### src/rtl/task_stream_manager.sv
// Manager endpoint of the byte-stream task interface. It streams a buffered request to a task core,
// then collects the answer stream and reports its byte count, last byte and error status.
module task_stream_manager #(
    parameter int DEPTH   = 256,
    parameter int ADDR_W  = 8,
    parameter int TIMEOUT = 1024
) (
    input  logic              i_clk,
    input  logic              i_rst,
    input  logic              i_wr_en,
    input  logic [ADDR_W-1:0] i_wr_addr,
    input  logic [7:0]        i_wr_data,
    input  logic              i_start,
    input  logic [11:0]       i_len,
    output logic [7:0]        o_tdata,
    output logic              o_tdata_valid,
    output logic              o_tdata_last,
    input  logic              i_tready,
    output logic              o_tmanager_ready,
    input  logic              i_tanswer_ready,
    input  logic [7:0]        i_tanswer_data,
    input  logic              i_tanswer_data_last,
    input  logic [11:0]       i_packet_size_in_bytes,
    output logic              o_busy,
    output logic              o_done,
    output logic [1:0]        o_err,
    output logic [11:0]       o_ans_count,
    output logic [7:0]        o_ans_last_byte
);
    localparam int TW = (TIMEOUT > 1) ? $clog2(TIMEOUT) : 1;

    typedef enum logic [1:0] {S_IDLE, S_SEND, S_WAIT, S_DONE} state_t;

    state_t          state, state_nx;
    logic [7:0]      mem [DEPTH];
    logic [11:0]     len_q;
    logic [11:0]     sent_cnt;
    logic [TW-1:0]   timer;
    logic [11:0]     ans_cnt_nx;
    logic            start_acc, send_fire, last_send, ans_fire, timeout_hit;

    assign start_acc   = (state == S_IDLE) && i_start;
    assign send_fire   = (state == S_SEND) && i_tready;
    assign last_send   = (sent_cnt == len_q - 12'd1);
    assign ans_fire    = (state == S_WAIT) && i_tanswer_ready;
    assign timeout_hit = (state == S_WAIT) && !i_tanswer_ready && (timer == TW'(TIMEOUT - 1));
    assign ans_cnt_nx  = (o_ans_count == 12'hFFF) ? o_ans_count : o_ans_count + 12'd1;

    // The buffer is plain storage: no reset, writable only while no request is in flight.
    always_ff @(posedge i_clk) begin
        if (i_wr_en && (state == S_IDLE || state == S_DONE))
            mem[i_wr_addr] <= i_wr_data;
    end

    always_ff @(posedge i_clk or posedge i_rst) begin
        if (i_rst) state <= S_IDLE;
        else       state <= state_nx;
    end

    always_comb begin
        state_nx         = state;
        o_tdata_valid    = 1'b0;
        o_tdata          = 8'h00;
        o_tdata_last     = 1'b0;
        o_tmanager_ready = 1'b0;
        o_busy           = 1'b0;
        o_done           = 1'b0;
        case (state)
            S_IDLE: begin
                if (i_start) state_nx = (i_len == 12'd0) ? S_DONE : S_SEND;
            end
            S_SEND: begin
                o_busy        = 1'b1;
                o_tdata_valid = 1'b1;
                // Read index wraps with the buffer when len exceeds DEPTH.
                o_tdata       = mem[sent_cnt[ADDR_W-1:0]];
                o_tdata_last  = last_send;
                if (i_tready && last_send) state_nx = S_WAIT;
            end
            S_WAIT: begin
                o_busy           = 1'b1;
                o_tmanager_ready = 1'b1;
                if ((ans_fire && i_tanswer_data_last) || timeout_hit) state_nx = S_DONE;
            end
            S_DONE: begin
                o_done   = 1'b1;
                state_nx = S_IDLE;
            end
            default: state_nx = S_IDLE;
        endcase
    end

    always_ff @(posedge i_clk or posedge i_rst) begin
        if (i_rst) begin
            len_q           <= '0;
            sent_cnt        <= '0;
            timer           <= '0;
            o_err           <= 2'd0;
            o_ans_count     <= '0;
            o_ans_last_byte <= '0;
        end else if (start_acc) begin
            len_q       <= i_len;
            sent_cnt    <= '0;
            timer       <= '0;
            o_ans_count <= '0;
            o_err       <= (i_len == 12'd0) ? 2'd3 : 2'd0;
        end else if (send_fire) begin
            sent_cnt <= sent_cnt + 12'd1;
        end else if (state == S_WAIT) begin
            if (ans_fire) begin
                o_ans_count     <= ans_cnt_nx;
                o_ans_last_byte <= i_tanswer_data;
                timer           <= '0;
                // Size check counts the beat being accepted now.
                if (i_tanswer_data_last)
                    o_err <= (i_packet_size_in_bytes != ans_cnt_nx) ? 2'd2 : 2'd0;
            end else if (timeout_hit) begin
                o_err <= 2'd1;
            end else begin
                timer <= timer + TW'(1);
            end
        end
    end

endmodule

### config.mk
export PLATFORM = ihp-sg13g2
export DESIGN_NAME = task_stream_manager
export DESIGN_NICKNAME = d
export VERILOG_FILES = /design/src/rtl/task_stream_manager.sv
export SDC_FILE = /design/constraint.sdc
export NUM_CORES = 2
export LEC_CHECK = 0
export BUFFER_PORTS_ARGS = -buffer_cell sg13g2_buf_2
export CORE_ASPECT_RATIO = 0.7
export CORE_MARGIN = 20
export CORE_UTILIZATION = 60
export DETAILED_ROUTE_END_ITERATION = 8
export GPL_TIMING_DRIVEN = 0
export PLACE_DENSITY = 0.83
export SETUP_SLACK_MARGIN = 0.15
export SYNTH_ARGS = -nofsm -noshare
export SYNTH_HDL_FRONTEND = slang
export SYNTH_SLANG_ARGS = --single-unit
### constraint.sdc
create_clock -name i_clk -period 2.75 [get_ports i_clk]
set_clock_uncertainty 0.1 [all_clocks]
set_input_delay 0.6875 -clock i_clk [delete_from_list [all_inputs] [get_ports i_clk]]
set_output_delay 0.6875 -clock i_clk [all_outputs]
set_load 0.01 [all_outputs]
==> summary.txt <==
Critical path
  – Worst-path maximum fanout: 8
  – CP endpoint kind: primary output
  – CP startpoint: sent_cnt[0]$_DFFE_PP0P_
  – WS Path Type: reg -> out
  – FF-to-FF path depth: 32
  – Worst setup SP type: flop
  – Critical Path Sink: o_tdata[4]
  – Reg-to-Reg Start: sent_cnt[0]$_DFFE_PP0P_
  – Worst r2r dst: state[1]$_DFFE_PP0P_
  – Crit-path slowest cell: o21ai_1
  – Worst path required time: between 1.5 and 2 ns
  – Internal reg-to-reg setup slack: -0.83 ns
  – CP peak stage delay: 0.40 ns
  – Crit path arrival time: ~3.3 ns
  – Worst path cell trace: buf_16, buf_16, buf_4, buf_4, mux4_1, a22oi_1, a21oi_1, nor2_1, nor2_1, or2_1, o21ai_1, o21ai_1, buf_2

Outcome
  – Outcome: finished with violations
  – Failing checks: max-fanout violations, negative setup slack

Clock network
  – Cts hold-fix bufs: 0
  – CTS Buf Count: around 350
  – H-tree levels: 6
  – Clock tree buffer depth: 4
  – Reg clk slew, reported paths: ~0.030 ns
  – CTS tree: done
  – Clock tree sinks: between 2000 and 2500
  – Clk Latency, worst-skew pair: roughly 0.46 ns
  – CTS root buffer: buf_16

Logic synthesis
  – Yosys cell types: 41
  – Area leader, netlist: dfrbpq_1
  – Synth Flop Type: dfrbpq_1
  – Sequential area share after synthesis: 0.5559
  – Mapped cell area: between 150000 and 200000 um2
  – Synthesized flop and latch total: 2106
  – Post-Syn Instances: between 7000 and 8000
  – Synth top cells by count: mux2_1 (2117), dfrbpq_1 (2106), mux4_1 (421)
  – Post-Synthesis Mean Instance Area: about 26 um2
  – Ranking of synthesized cells by area: dfrbpq_1 (56%), mux2_1 (21%), mux4_1 (8.6%)
  – Top-count cell post-synth: mux2_1
  – Top cell type's share of synthesized area: 0.5559
  – Warnings from Yosys: 1

Die
  – Chip height: between 500 and 600 um
  – Initial core utilization: 0.6058
  – Row cnt: 122
  – Tapcells: 0
  – IO Count: 90
  – Die Area: between 300000 and 400000 um2
  – Horiz. Die Dim: about 700 um
  – Core area: between 300000 and 400000 um2

Global routing
  – First-pass GRT wire length: about 870 mm
  – Total GRT Usage: 0.2378
  – Vias in the first global route: 74562
  – Grt total ovfl: 0
  – Antenna violations before repair: 9
  – Largest net degree at the start of global routing: 17

Final layout
  – Fin area: around 230000 um2
  – Syn-to-layout area delta: 24.91%
  – Share of cells above drive strength 1: 0.1450
  – Fill cell count: between 10000 and 15000
  – Fin nets: roughly 10000

Placed design
  – I/O Buffers: between 60 and 70
  – GPL Wtd Cong: about 0.67
  – DPL Wire Length: approximately 520 mm
  – Setup WS pre-CTS: -4.299 ns
  – Placed inst area: between 200000 and 250000 um2

Power and ir drop
  – LEAKAGE: roughly 7 uW
  – Power, Total: ~110000 uW
  – Pwr dens: roughly 470 nW/um2
  – Worst IR Drop VDD: between 10 and 15 mV

STA
  – Pins over their fanout limit: 6
  – Slew margin rel.: 0.4282
  – Setup TNS: -12.34 ns
  – Worst Max-Slew Pin Slew: between 1 and 1.5 ns
  – Period minus WS final: a little over 4 ns
  – RSZ-0062 raised after global routing: true
  – Max Clock Freq: approximately 240 MHz
  – # setup viols final: 16
  – Fin. max-slew vios: 0
  – Final worst setup slack: -1.373 ns
  – Final hold violations: 0
  – Crit share post-route: 1.499

Routing
  – TritonRoute pass-1 iters: 6
  – Antenna-violating nets left: 0
  – 1st-iter DRT viols: between 10000 and 15000
  – Via density: roughly 7.6
  – Wirelength, routed: 694.1 mm
  – Routed len/inst: 66.39 um
  – Via count: roughly 80000
  – DRC: 0

Hold path
  – Hold_sp: timer[5]$_DFFE_PP0P_
  – HP Class: reg -> reg

Run
  – Max Cap Viol: 0
==> what timing repair did <==
action | CTS | global route
pin swaps | 84 | 80
endpoints found under the setup margin | 137 | 31
gates resized for setup | 839 | 168
setup buffers | 112 | 85
==> worst min path at each step <==
stage          cells after the start  slack, ns                        endpoint
6_report                           1       0.19            timer[5]$_DFFE_PP0P_
2_1_floorplan                      1       0.17            timer[5]$_DFFE_PP0P_
3_5_place_dp                       1       0.19            timer[5]$_DFFE_PP0P_
5_1_grt                            2       0.20  o_ans_last_byte[1]$_DFFE_PP0P_
3_3_place_gp                       1       0.19            timer[5]$_DFFE_PP0P_
4_1_cts                            2       0.18      o_ans_count[4]$_DFFE_PP0P_
==> flip-flops by register name, indices dropped and copies added (netlist names) <==
| register | cells |
|---|---|
| mem | 2048 |
| len_q | 12 |
| o_ans_count | 12 |
| sent_cnt | 12 |
| timer | 10 |
| o_ans_last_byte | 8 |
| o_err | 2 |
| state | 2 |
==> cell families (layout without fill, tap and decap cells) <==
logic type	Yosys count	after routing	synth area share
buffers and inverters	925	2048	0.06304
and+or+nand+nor	1034	1034	0.04988
xor gates and xnor gates	31	31	0.002425
other	1	2058	0.00003911
AOI/OAI and AO/OA	639	639	0.03532
muxes	2538	2538	0.2934
DFF	2106	2106	0.5559
==> metrics by stage <==
step | utilization | hold slack [ns] | std cells
after global routing | 0.7566 | 0.1992 | 10445
final | 0.7567 | 0.1937 | 10454
after floorplan | - | 0.1702 | 9321
after CTS | 0.7473 | 0.1765 | 10359
after global placement | 0.6563 | 0.1926 | 9389
after detailed placement | 0.6679 | 0.1920 | 9877
==> cells in the final DEF, fill, tap and decap left out, types with 6 or more instances in the layout <==
| cell | count |
|---|---|
| nor4_2 | 8 |
| dfrbpq_1 | 2103 |
| a21oi_1 | 70 |
| antennanp | 10 |
| nand2_1 | 149 |
| inv_1 | 30 |
| buf_8 | 300 |
| nand2_2 | 11 |
| buf_16 | 551 |
| mux2_1 | 2116 |
| nand4_1 | 37 |
| and2_1 | 35 |
| a21o_1 | 16 |
| a221oi_1 | 89 |
| nand2b_2 | 6 |
| mux4_1 | 421 |
| o21ai_1 | 331 |
| or2_1 | 22 |
| tiehi | 2048 |
| nor2_2 | 116 |
| a22oi_1 | 114 |
| nor4_1 | 15 |
| nor2_1 | 183 |
| buf_1 | 685 |
| buf_2 | 266 |
| buf_4 | 211 |
| xnor2_1 | 20 |
| nor2b_1 | 28 |
| xor2_1 | 11 |
| nor3_1 | 40 |
| a21oi_2 | 17 |
| nand3_1 | 74 |
| nand2b_1 | 273 |
| or4_1 | 6 |
| nor3_2 | 13 |
==> report_power, final <==
group          switching (uW)  total [uW]  internal [uW]
Sequential                304       42800          42500
Clock                   10200       29800          19600
Combinational           21200       37300          16100
==> cell type report <==
class / instances / area [um2] / share of cell area
Inverter: 35 / 230.4 / 0.0009939
Buffer: 890 / 14300 / 0.06168
Clock buffer: 370 / 16780 / 0.07239
Sequential cell: 2106 / 103200 / 0.4450
Tie cell: 2048 / 14860 / 0.06411
Multi-Input combinational cell: 4242 / 70990 / 0.3062
Antenna cell: 10 / 54.43 / 0.0002348
Timing Repair Buffer: 753 / 11430 / 0.04932
==> critical path: cells and delay by family, from the launching register on <==
family	cells	cell delay (ns)
AOI/OAI and AO/OA	4	1.19
and+or+nand+nor	3	0.31
muxes	1	0.30
DFF	1	0.21
buffers and inverters	5	0.83
==> routing by layer <==
metal | vias up | wire (um) | global-route usage
Metal3 | 7174 | 306500 | 0.4025
Metal4 | 1759 | 91310 | 0.06855
Metal1 | 32685 | - | -
Metal5 | - | 56110 | 0.05829
Metal2 | 38200 | 240200 | 0.4223
No activity file was read; power rests on OpenSTA's default activity.
